`src/rtl/fetch_queue.sv`:
```
// Decoupled instruction-fetch front end: owns the fetch PC, issues one word request at a time
// over a req/ack memory port and buffers returned {instr, pc} pairs in a show-ahead FIFO.
module fetch_queue #(
   parameter int          DEPTH    = 4,
   parameter logic [31:0] RESET_PC = 32'h0000_0000
) (
   input  logic        clk,
   input  logic        reset,
   input  logic        redirect_en,
   input  logic [31:0] redirect_pc,
   output logic        imem_req,
   output logic [31:0] imem_addr,
   input  logic        imem_ack,
   input  logic [31:0] imem_rdata,
   output logic        instr_valid,
   input  logic        instr_ready,
   output logic [31:0] instrF,
   output logic [31:0] pcF,
   output logic [31:0] pc_plus_4F
);

   localparam int PW = (DEPTH > 1) ? $clog2(DEPTH) : 1;
   localparam int CW = PW + 1;
   localparam logic [31:0] NOP = 32'h0000_0013;

   logic [31:0]   instrMem [DEPTH];
   logic [31:0]   pcMem    [DEPTH];
   logic [PW-1:0] rdPtr;
   logic [PW-1:0] wrPtr;
   logic [CW-1:0] count;
   logic [CW-1:0] countNext;
   logic [31:0]   fetchPc;
   logic [31:0]   fetchPcNext;
   logic          killPending;

   logic ackSeen;
   logic stillOutstanding;
   logic doPush;
   logic doPop;
   logic issue;

   // Memory side: imem_req/imem_addr stay stable from the cycle they rise until the cycle with
   // imem_ack high, which completes the transfer. Decode side: the head moves when instr_valid & instr_ready.
   assign ackSeen          = imem_req & imem_ack;
   assign stillOutstanding = imem_req & ~imem_ack;
   assign doPush           = ackSeen & ~killPending & ~redirect_en;
   assign doPop            = instr_valid & instr_ready & ~redirect_en;

   assign instr_valid = (count != '0);
   assign instrF      = instr_valid ? instrMem[rdPtr] : NOP;
   assign pcF         = instr_valid ? pcMem[rdPtr] : 32'h0000_0000;
   assign pc_plus_4F  = pcF + 32'd4;

   always_comb begin
      countNext = count;
      if (redirect_en) begin
         countNext = '0;
      end else if (doPush && !doPop) begin
         countNext = count + CW'(1);
      end else if (!doPush && doPop) begin
         countNext = count - CW'(1);
      end
   end

   always_comb begin
      fetchPcNext = fetchPc;
      if (redirect_en) begin
         fetchPcNext = {redirect_pc[31:2], 2'b00};
      end else if (doPush) begin
         fetchPcNext = fetchPc + 32'd4;
      end
   end

   // Looking at the post-edge occupancy lets a new request follow an ack back to back.
   assign issue = ~stillOutstanding & (countNext < CW'(DEPTH));

   always_ff @(posedge clk) begin
      if (doPush) begin
         instrMem[wrPtr] <= imem_rdata;
         pcMem[wrPtr]    <= imem_addr;
      end
   end

   always_ff @(posedge clk) begin
      if (reset) begin
         fetchPc     <= RESET_PC;
         count       <= '0;
         rdPtr       <= '0;
         wrPtr       <= '0;
         killPending <= 1'b0;
         imem_req    <= 1'b0;
         imem_addr   <= RESET_PC;
      end else begin
         fetchPc <= fetchPcNext;
         count   <= countNext;
         if (redirect_en) begin
            rdPtr <= '0;
            wrPtr <= '0;
         end else begin
            if (doPush) wrPtr <= wrPtr + PW'(1);
            if (doPop)  rdPtr <= rdPtr + PW'(1);
         end
         // A request caught by a redirect is never withdrawn; its data is dropped on ack instead.
         if (redirect_en && stillOutstanding) begin
            killPending <= 1'b1;
         end else if (ackSeen) begin
            killPending <= 1'b0;
         end
         imem_req <= stillOutstanding | issue;
         if (issue) imem_addr <= fetchPcNext;
      end
   end

endmodule

```
`config.mk`:
```
export PLATFORM = ihp-sg13g2
export DESIGN_NAME = fetch_queue
export DESIGN_NICKNAME = d
export VERILOG_FILES = /design/src/rtl/fetch_queue.sv
export SDC_FILE = /design/constraint.sdc
export NUM_CORES = 1
export LEC_CHECK = 0
export BUFFER_PORTS_ARGS = -buffer_cell sg13g2_buf_2
export CAP_MARGIN = 0
export CORE_MARGIN = 30
export CORE_UTILIZATION = 59
export DETAILED_ROUTE_END_ITERATION = 10
export GPL_TIMING_DRIVEN = 1
export PLACE_DENSITY_LB_ADDON = 0.05
export SYNTH_ARGS = -nofsm -noshare
export SYNTH_HDL_FRONTEND = slang
export SYNTH_SLANG_ARGS = --single-unit
export TNS_END_PERCENT = 30
```
`constraint.sdc`:
```
create_clock -name clk -period 5.7 [get_ports clk]
set_input_delay 1.14 -clock clk [delete_from_list [all_inputs] [get_ports clk]]
set_output_delay 1.14 -clock clk [all_outputs]
set_load 0.05 [all_outputs]
```
-- Word-level counts from Yosys, hierarchy flattened
Memories as Yosys holds them, arrays and structs flattened. A register that Yosys moved wholly into a read port is not among the register bits.
Index checks and enable logic that the tools add are counted.
- RAM bits: 256
- bits in read-only memories: 0
- latch bits: 0
- input bits: 69
- flip-flop bits (word level): 73
- output and inout bits: 130
- memories kept: 2
- add/sub/neg operators: 6
- reduce and logical (&&, ||, !) cells: 8
- multiplexer cells: 15
- bitwise operators: 12
- multiply operators: 0
- eq/ne operators: 0
- shift-type cells: 0
- div/mod/pow operators: 0
- order comparisons: 1
- memory list (name ; words ; width ; read ports ; clocked after Yosys merged registers in ; wr ports ; RTL line ; text):
    instrMem ; 4 ; 32 ; 1 ; 1 ; 1 ; 26 ; logic [31:0] instrMem [DEPTH];
    pcMem ; 4 ; 32 ; 1 ; 1 ; 1 ; 27 ; logic [31:0] pcMem [DEPTH];
- operators with widths (operator ; number):
    $mux W32 ; 4
    $add A32 B3 Y32 const B ; 2
    $mux W3 ; 3
    $mux W2 ; 4
    $and A1 B1 Y1 ; 7
    $add A2 B1 Y2 const B ; 2
    $mux W1 ; 4
    $not A1 Y1 ; 4
    $add A3 B1 Y3 const B ; 1
    $logic_and A1 B1 Y1 ; 3
    $lt A3 B3 Y1 const B ; 1
    $reduce_bool A3 Y1 ; 1
    $sub A3 B1 Y3 const B ; 1
    $logic_not A1 Y1 ; 2
    $reduce_bool A2 Y1 ; 1
    $reduce_or A2 Y1 ; 1
    $or A1 B1 Y1 ; 1

-- Longest topological paths before layout
Gate-level depths: netlist of the first run.
- depth in word-level cells: 11
- gate-level depth with buffers: 11
- gate-level depth less buffers: 8

-- Least setup slack after synthesis of the first run
Ideal clock, no wire load.
- path kind: reg2out
- start point: register count[1]
- end point: output port pc_plus_4F[7]
- path buffers: 2
- arrival time: 1.872 ns
- path slack: 2.688 ns
- stages on the path, launching flop included: 10
- required time: 4.560 ns
- cells stage by stage: dfrbpq_1 -> nor3_1 -> buf_2 -> inv_1 -> buf_1 -> nand2_1 -> inv_1 -> and4_1 -> nand2_1 -> o21ai_1
- longest elaborated chain between the ends: 3
- ends and longest elaborated chain (what ; RTL line ; text):
    start, declared ; 30 ; logic [CW-1:0] count;
    start signal, assigned ; 95 ; count <= countNext;
    $reduce_bool A3 Y1 ; 49 ; assign instr_valid = (count != '0);
    $mux W32 ; 51 ; assign pcF = instr_valid ? pcMem[rdPtr] : 32'h0000_0000;
    via pcF[2] ; 18 ; output logic [31:0] pcF,
    $add A32 B3 Y32 ; 52 ; assign pc_plus_4F = pcF + 32'd4;
    end, declared ; 19 ; output logic [31:0] pc_plus_4F
The timed path passes the listed nets, and every way through them passes these cells.

==> results of run 1 <==
registers in the layout (all words and copies together), names as in the netlist, named ones only:
name,flops
killPending,1
instrMem,128
count,3
rdPtr,2
imem_req,1
imem_addr,32
pcMem,128
wrPtr,2
fetchPc,32
worst paths after layout:
path / from / end / slack [ns] / cells past startpoint
hold / removal: fetchPc[1] / fetchPc[1] / 0.27 / 1
setup reg to reg: imem_req / instrMem[3][7] / 3.38 / 6
hold reg to reg: fetchPc[1] / fetchPc[1] / 0.27 / 1
setup / recovery: flop / pc_plus_4F[30] / 1.43 / 9
logic make-up (layout without fill, tap and decap cells):
family	Yosys count	count (layout)	synth area share, %
buffers and inverters	141	402	3.760
other	1	331	0.02515
XOR/XNOR	51	51	2.566
AO/OA/AOI/OAI	84	84	2.860
flip-flops	331	331	56.20
AND/OR/NAND/NOR	308	308	9.803
multiplexers	326	326	24.79
cells in the final DEF, fill, tap and decap left out, types with 4 or more instances in the layout:
cell and count:
dfrbpq_1 331, tiehi 331, mux2_1 264, buf_2 196, buf_1 101, and2_1 72, mux4_1 62, nor2_1 55
nand2_1 53, buf_16 49, inv_1 47, o21ai_1 38, nand3_1 35, xnor2_1 29, a21oi_1 24, xor2_1 22
nand4_1 16, nor3_1 14, or3_1 12, nor4_1 11, a22oi_1 11, and4_1 9, a21o_1 9, buf_8 9
and3_1 6, or2_1 6, nand2b_1 6, nor2b_1 4
worst reg2reg max path: stages, from the launching register on:
cell	delay [ns]
dfrbpq_1	0.24
nand3b_1	0.27
nor4_1	0.55
buf_1	0.36
buf_1	0.28
buf_1	0.27
mux2_1	0.22
routing by layer:
layer   up-vias  wire length (µm)
Metal2     4802             30250
Metal1     5582                 -
Metal3       97             23830
Metal4        0               948
Metal5        -                 0
final cells by class:
cell class              instances  area [µm²]  area share, %
clock buffers                  58        2435          6.885
multi-input cells             769       11550          32.65
repair buffers                297        2511          7.100
inverters                      47       255.8         0.7234
tie cells                     331        2402          6.793
flip-flops and latches        331       16220          45.85
power groups by stage:
| stage | Combinational, mW | Clock (mW) | Sequential, mW |
|---|---|---|---|
| 2_1_floorplan | 0.284 | 0 | 3.44 |
| 3_3_place_gp | 0.410 | 0 | 3.43 |
| 3_5_place_dp | 0.416 | 0 | 3.44 |
| 4_1_cts | 0.419 | 2.05 | 3.42 |
| 5_1_grt | 0.455 | 2.14 | 3.43 |
| 6_report | 0.418 | 2.04 | 3.41 |
synthesized netlist by cell type, drive strengths merged, types with 11 or more instances:
master  number  area (µm²)
dfrbpq     331       16220
mux2       264        4790
buf         94       829.2
and2        72       653.2
mux4        62        2362
nor2        55       399.2
nand2       53       384.7
inv         47       255.8
o21ai       38       344.7
nand3       35       317.5
xnor2       29       420.9
a21oi       24       217.7
xor2        22       319.3
nand4       16       174.2
nor3        15       143.3
nor4        14       185.1
or3         12       152.4
a22oi       11       119.3
==> results.json, run 1 <==
{
  "ys_seq_elements": 331,
  "setup_ws_ns": 1.426,
  "taps": 0,
  "place_congestion": 0.5218,
  "n_antenna_cell": 0,
  "period_minus_slack_ns": 4.274,
  "path_max_fanout": 8,
  "yosysSeqAreaShare_pct": 56.20,
  "die_area_um2": 79040,
  "worstPathCellList": "buf_1, buf_1, mux4_1, nand3_1, nor4_2, nand4_1, nor4_2, xor2_1, buf_2",
  "clock_skew_ns": 0.005578,
  "worst-setup-path-type": "reg2out",
  "grt_overflow_total": 0,
  "end_kind": "output port",
  "wl_mm": 55.03,
  "globalRoutemetal4Util_pct": 0.07494,
  "pwr-share-comb_pct": 7.1,
  "port_buffers": 196,
  "arrival_ns": 3.13,
  "cts_setup_buffers": 0,
  "area.growth.synth_to_final_pct": 22.57,
  "fmax_mhz": 233.9,
  "slowest_delay_ns": 0.44,
  "grt_util_metal2_pct": 22.45,
  "holdBufCountCts": 0,
  "hold_class": "reg2reg",
  "grt_pass1_vias": 11280,
  "ys_warn_count": 1,
  "syn_inst": 1242,
  "cts_sinks": 331,
  "final_core_util_pct": 73.06,
  "h-tree-depth": 3,
  "layout-drive-gt1-share_pct": 14.08,
  "cp-start-kind": "flop",
  "via_per_inst": 5.718,
  "hold_ws_ns": 0.2738,
  "clk_pin_slew_ns": 0.03,
  "p_leak_nw": 1054,
  "setup_viol": 0,
  "power.density_nw_per_um2": 166.1,
  "drv_cap": 0,
  "period_share_pct": 74.99,
  "p_total_mw": 5.873,
  "clockBufferDepth": 3,
  "post-place-ws_ns": 1.627,
  "worst_pin_slew_ns": 0.6841,
  "io_pins": 199,
  "syn_area_per_cell_um2": 23.23,
  "coreArea_um2": 48410,
  "ir_drop_uv": 2511,
  "rsz0062_at_grt": "false",
  "slew_headroom_pct": 72.72,
  "wl_per_cell_um": 30.02,
  "p_sw_mw": 0.9732,
  "die_w_um": 281.1,
  "final_nets": 1897,
  "p_int_mw": 4.899,
  "cts-resized-gates": 0,
  "grt.metal3_usage_pct": 13.99,
  "antenna_found_initial": 0,
  "grt_max_degree": 9,
  "nFillCells": 2005,
  "fp.dieH_um": 281.1,
  "crit_family": "simple AND/OR/NAND/NOR gates",
  "place_area_um2": 32930,
  "grt_use_total_pct": 8.911,
  "status": "complete, no violations",
  "yosysUniqueCellTypes": 34,
  "clkLatencyLatePin_ns": 0.32,
  "cts_root_buffer": "buf_8",
  "path_buf_inv": 3,
  "hold_viol_final": 0,
  "start_util_pct": 59.61,
  "cp.required_ns": 4.56,
  "seq_power_share_pct": 58.1,
  "slew_viol_final": 0,
  "drc_errors": 0,
  "swShare_pct": 16.57,
  "stdcell_count": 1833,
  "num_rows": 58,
  "syn_area_um2": 28850,
  "grt-busiest-layer": "Metal2",
  "design_area_um2": 35370,
  "cts_tree": "done",
  "drv_fanout": 0,
  "dr_total_vias": 10480,
  "grt_pass1_wl_mm": 83.48,
  "place_inst": 1775,
  "hpwlAfterDp_mm": 43.21,
  "numCtsBuffers": 51,
  "power_frac_clock_pct": 34.7,
  "slowest_stage": "buf_1",
  "drt_pre_antenna_iters": 4,
  "dr.first_iter.drc_count": 469,
  "tns_ns": 0,
  "synth_ff_type": "dfrbpq_1",
  "ant_nets": 0
}
Note: power is estimated with default switching activity, not from simulation.
==> inputs of run 2 (changes only) <==
CORE_UTILIZATION = 58   (was 59)
clock period = 4.4 ns   (was 5.7 ns; I/O delays follow)
==> results.json, run 2 (synthesis gave the netlist of run 1 again) <==
{
  "dr_total_vias": 10460,
  "final_cell_mix": "dfrbpq_1, tiehi, mux2_1, buf_2, buf_1",
  "r2r_slack_ns": 2.21,
  "area.growth.synth_to_final_pct": 22.61,
  "cts_root_buffer": "buf_8",
  "grt_max_degree": 9,
  "clk_pin_slew_ns": 0.03,
  "via_per_inst": 5.702,
  "pwr-share-comb_pct": 7.1,
  "slew_viol_final": 0,
  "reg.largest.list": "instrMem: 128 flops, pcMem: 128 flops",
  "power.density_nw_per_um2": 214.9,
  "die_area_um2": 80110,
  "drt_pre_antenna_iters": 4,
  "worst_pin_slew_ns": 0.8018,
  "slowest_stage": "buf_1",
  "grt_use_total_pct": 8.752,
  "cts_setup_buffers": 0,
  "num_rows": 58,
  "h-tree-depth": 3,
  "min_path_cells": 1,
  "cp.required_ns": 3.52,
  "ir_drop_uv": 4729,
  "wl_mm": 54.53,
  "rr_worst_depth": 6,
  "cts_sinks": 331,
  "holdCritStartpoint": "fetchPc[1]",
  "worstPathCellList": "buf_1, buf_1, mux4_1, and4_1, and2_1, nand4_1, nor4_2, xor2_1, buf_2",
  "worst-setup-path-type": "reg2out",
  "p_leak_nw": 1078,
  "status": "complete, no violations",
  "period_minus_slack_ns": 3.826,
  "power_frac_clock_pct": 34.7,
  "slowest_delay_ns": 0.39,
  "cts_tree": "done",
  "grt_pass1_vias": 11350,
  "cts-resized-gates": 0,
  "hold_viol_final": 0,
  "tns_ns": 0,
  "setup_viol": 0,
  "die_w_um": 283.0,
  "coreArea_um2": 48830,
  "dr.first_iter.drc_count": 447,
  "fmax_mhz": 261.4,
  "arrival_ns": 2.95,
  "design_area_um2": 35380,
  "n_antenna_cell": 0,
  "path_max_fanout": 8,
  "drv_fanout": 0,
  "path_buf_inv": 3,
  "r2r_start": "imem_req",
  "crit_family": "simple AND/OR/NAND/NOR gates",
  "place_congestion": 0.5258,
  "swShare_pct": 16.52,
  "io_pins": 199,
  "r2r_end": "pcMem[1][10]",
  "clock_skew_ns": 0.008388,
  "drv_cap": 0,
  "ant_nets": 0,
  "antenna_found_initial": 0,
  "numCtsBuffers": 51,
  "port_buffers": 196,
  "hold_ws_ns": 0.2717,
  "hold_end": "fetchPc[1]",
  "holdBufCountCts": 0,
  "hpwlAfterDp_mm": 42.83,
  "slew_headroom_pct": 68.02,
  "clockBufferDepth": 3,
  "period_share_pct": 86.96,
  "hold_class": "reg2reg",
  "rsz0062_at_grt": "false",
  "crit_top_cell": "buf_1",
  "drc_errors": 0,
  "p_sw_mw": 1.256,
  "seq_power_share_pct": 58.1,
  "clkLatencyLatePin_ns": 0.32,
  "wl_per_cell_um": 29.73,
  "place_area_um2": 32940,
  "grt_pass1_wl_mm": 82.33,
  "final_nets": 1898,
  "start_util_pct": 59.09,
  "taps": 0,
  "layout-drive-gt1-share_pct": 14.23,
  "p_int_mw": 6.347,
  "cp-start-kind": "flop",
  "fp.dieH_um": 283.0,
  "end_kind": "output port",
  "grt_overflow_total": 0
}
run 2: metrics by stage:
step                total power [mW]  worst slack [ns]  utilization, %  cells
global route                   7.796            0.3663           72.45   1834
finish                         7.604            0.5738           72.45   1834
detailed placement             4.993            0.8749           67.47   1776
global placement               4.981            0.8972           67.47   1776
floorplan                      4.821             1.648               -   1572
CTS                            7.628            0.5184           72.45   1834
run 2: worst max-delay path by stage:
stage / depth (start not counted) / end / from / slack (ns)
2_1_floorplan: 9 / pc_plus_4F[7] / count[1] / 1.65
3_3_place_gp: 9 / pc_plus_4F[30] / flop / 0.90
3_5_place_dp: 9 / pc_plus_4F[29] / flop / 0.87
4_1_cts: 9 / pc_plus_4F[29] / flop / 0.52
5_1_grt: 9 / pc_plus_4F[29] / flop / 0.37
6_report: 9 / pc_plus_4F[30] / flop / 0.57
run 2: layout make-up:
type | instances | area, µm²
Sequential cell | 331 | 16220
Fill cell | 2062 | 13450
Multi-Input combinational cell | 769 | 11550
Timing Repair Buffer | 298 | 2524
Clock buffer | 58 | 2435
Tie cell | 331 | 2402
Inverter | 47 | 255.8
run 2: power by group through the flow:
stage               clock [mW]  combinational (mW)  sequential [mW]
floorplan                    0               0.368             4.45
global placement             0               0.530             4.45
detailed placement           0               0.537             4.46
CTS                       2.66               0.542             4.42
global route              2.77               0.589             4.44
finish                    2.64               0.542             4.42
run 2: worst reg2reg max path: cells and delay by family (launching register included):
family	cells	stage delay (ns)
buf+inv	3	0.79
flops	1	0.23
mux	1	0.23
simple gates	2	0.81
run 2: per-layer routing:
metal / track usage (%) / wire, µm / vias to the layer above
Metal1: - / - / 5591
Metal5: 0 / 0 / -
Metal2: 21.66 / 29860 / 4717
Metal3: 14.04 / 23730 / 149
Metal4: 0.07433 / 936 / 0
==> inputs of run 3 (changes only) <==
CORE_UTILIZATION = 59   (was 58)
clock period = 4.7 ns   (was 4.4 ns; I/O delays follow)
==> results.json, run 3 (synthesis gave the netlist of run 1 again) <==
{
  "p_leak_nw": 1051,
  "drc_errors": 0,
  "drv_fanout": 0,
  "end_kind": "output port",
  "dr.first_iter.drc_count": 421,
  "cp.required_ns": 3.76,
  "wl_mm": 55.15,
  "cts_root_buffer": "buf_8",
  "via_per_inst": 5.730,
  "rsz0062_at_grt": "false",
  "clockBufferDepth": 3,
  "wirelength_metal2_mm": 30.74,
  "place_congestion": 0.5244,
  "power_frac_clock_pct": 34.7,
  "multi_input_area_um2": 11550,
  "grt_pass1_wl_mm": 83.58,
  "port_buffers": 196,
  "tns_ns": 0,
  "slew_viol_final": 0,
  "p_int_mw": 5.942,
  "layout-drive-gt1-share_pct": 14.36,
  "area.growth.synth_to_final_pct": 22.73,
  "p_sw_mw": 1.179,
  "grt_max_degree": 9,
  "hold_class": "reg2reg",
  "final_nets": 1902,
  "worst-setup-path-type": "reg2out",
  "worst_pin_slew_ns": 0.7213,
  "period_minus_slack_ns": 3.994,
  "cp-start-kind": "flop",
  "num_rows": 58,
  "r2r_start": "imem_req",
  "post-place-ws_ns": 1.018,
  "seq_power_share_pct": 58.1,
  "io_pins": 199,
  "n_antenna_cell": 0,
  "final_core_util_pct": 73.16,
  "swShare_pct": 16.56,
  "ant_nets": 0,
  "numCtsBuffers": 51,
  "holdCritStartpoint": "fetchPc[0]",
  "arrival_ns": 3.05,
  "drt_pre_antenna_iters": 4,
  "die_area_um2": 79040,
  "cts_setup_buffers": 0,
  "coreArea_um2": 48410,
  "nFillCells": 2013,
  "dr_total_vias": 10530,
  "pwr-share-comb_pct": 7.1,
  "grt_overflow_total": 0,
  "fp.dieH_um": 281.1,
  "reg.largest.list": "instrMem: 128 flops, pcMem: 128 flops",
  "ir_drop_uv": 11130,
  "grt_use_total_pct": 8.893,
  "metal3WireLength_mm": 23.55,
  "period_share_pct": 84.97,
  "wl_metal4_um": 867,
  "setup_viol": 0,
  "cts_sinks": 331,
  "fmax_mhz": 250.4,
  "grt_pass1_vias": 11320,
  "antenna_found_initial": 0,
  "path_max_fanout": 8,
  "holdBufCountCts": 0,
  "clock_skew_ns": 0.009419,
  "power.density_nw_per_um2": 201.1,
  "cts_tree": "done",
  "slew_headroom_pct": 71.23,
  "drv_cap": 0,
  "hold_viol_final": 0,
  "setup_ws_ns": 0.7063,
  "clkLatencyLatePin_ns": 0.32,
  "clk_pin_slew_ns": 0.02,
  "taps": 0,
  "cts-resized-gates": 0,
  "wl_per_cell_um": 30.01,
  "die_w_um": 281.1,
  "hpwlAfterDp_mm": 43.61,
  "final_cell_mix": "dfrbpq_1, tiehi, mux2_1, buf_2, buf_1",
  "start_util_pct": 59.61,
  "h-tree-depth": 3,
  "seqCellArea_um2": 16220,
  "status": "complete, no violations"
}
run 3: changes by cell type in the layout (fill, tap and decap cells not counted), sizes merged:
cell / change
buf: +4
run 3: power by group through the flow:
stage	Sequential (mW)	Clock [mW]	Combinational, mW
after CTS	4.14	2.49	0.508
after detailed placement	4.17	0	0.504
after floorplan	4.17	0	0.345
final	4.14	2.47	0.508
after global routing	4.16	2.58	0.551
after global placement	4.17	0	0.496
run 3: metal layers:
metal	vias to the layer above	GRT usage, %	part of all wire, %
Metal5	-	0	0
Metal4	0	0.1392	1.6
Metal3	131	13.65	43
Metal2	4811	22.73	56
Metal1	5589	-	-
run 3: area by class of cell:
type                    count  area share (%)
clock buffers              58           6.876
flip-flops and latches    331           45.79
inverters                  47          0.7224
repair buffers            302           7.224
tie cells                 331           6.783
multi-input cells         769           32.61
run 3: worst max-delay path, stage by stage (launching register included):
cell      delay [ns]
dfrbpq_1        0.39
buf_1           0.32
mux4_1          0.29
nand4_1         0.23
nor4_2          0.44
nand4_1         0.52
nor4_2          0.21
xor2_1          0.16
buf_2           0.17
run 3: path summary, 6_finish.rpt:
path                            slack [ns]  depth (start not counted)               to
worst min-delay path                  0.28                          1       fetchPc[0]
worst min register to register        0.28                          1       fetchPc[0]
worst max register to register        2.48                          7  instrMem[2][11]
worst max-delay path                  0.71                          8   pc_plus_4F[30]
run 3: through the flow:
| stage | instances | instance area, µm² | total power [mW] | hold WS, ns |
|---|---|---|---|---|
| finish | 1838 | 35410 | 7.122 | 0.2772 |
| global route | 1838 | 35410 | 7.290 | 0.2856 |
| detailed placement | 1780 | 32980 | 4.676 | 0.2725 |
| floorplan | 1572 | 31250 | 4.514 | 0.2547 |
| global placement | 1780 | 32980 | 4.662 | 0.2647 |
| CTS | 1838 | 35410 | 7.138 | 0.2793 |
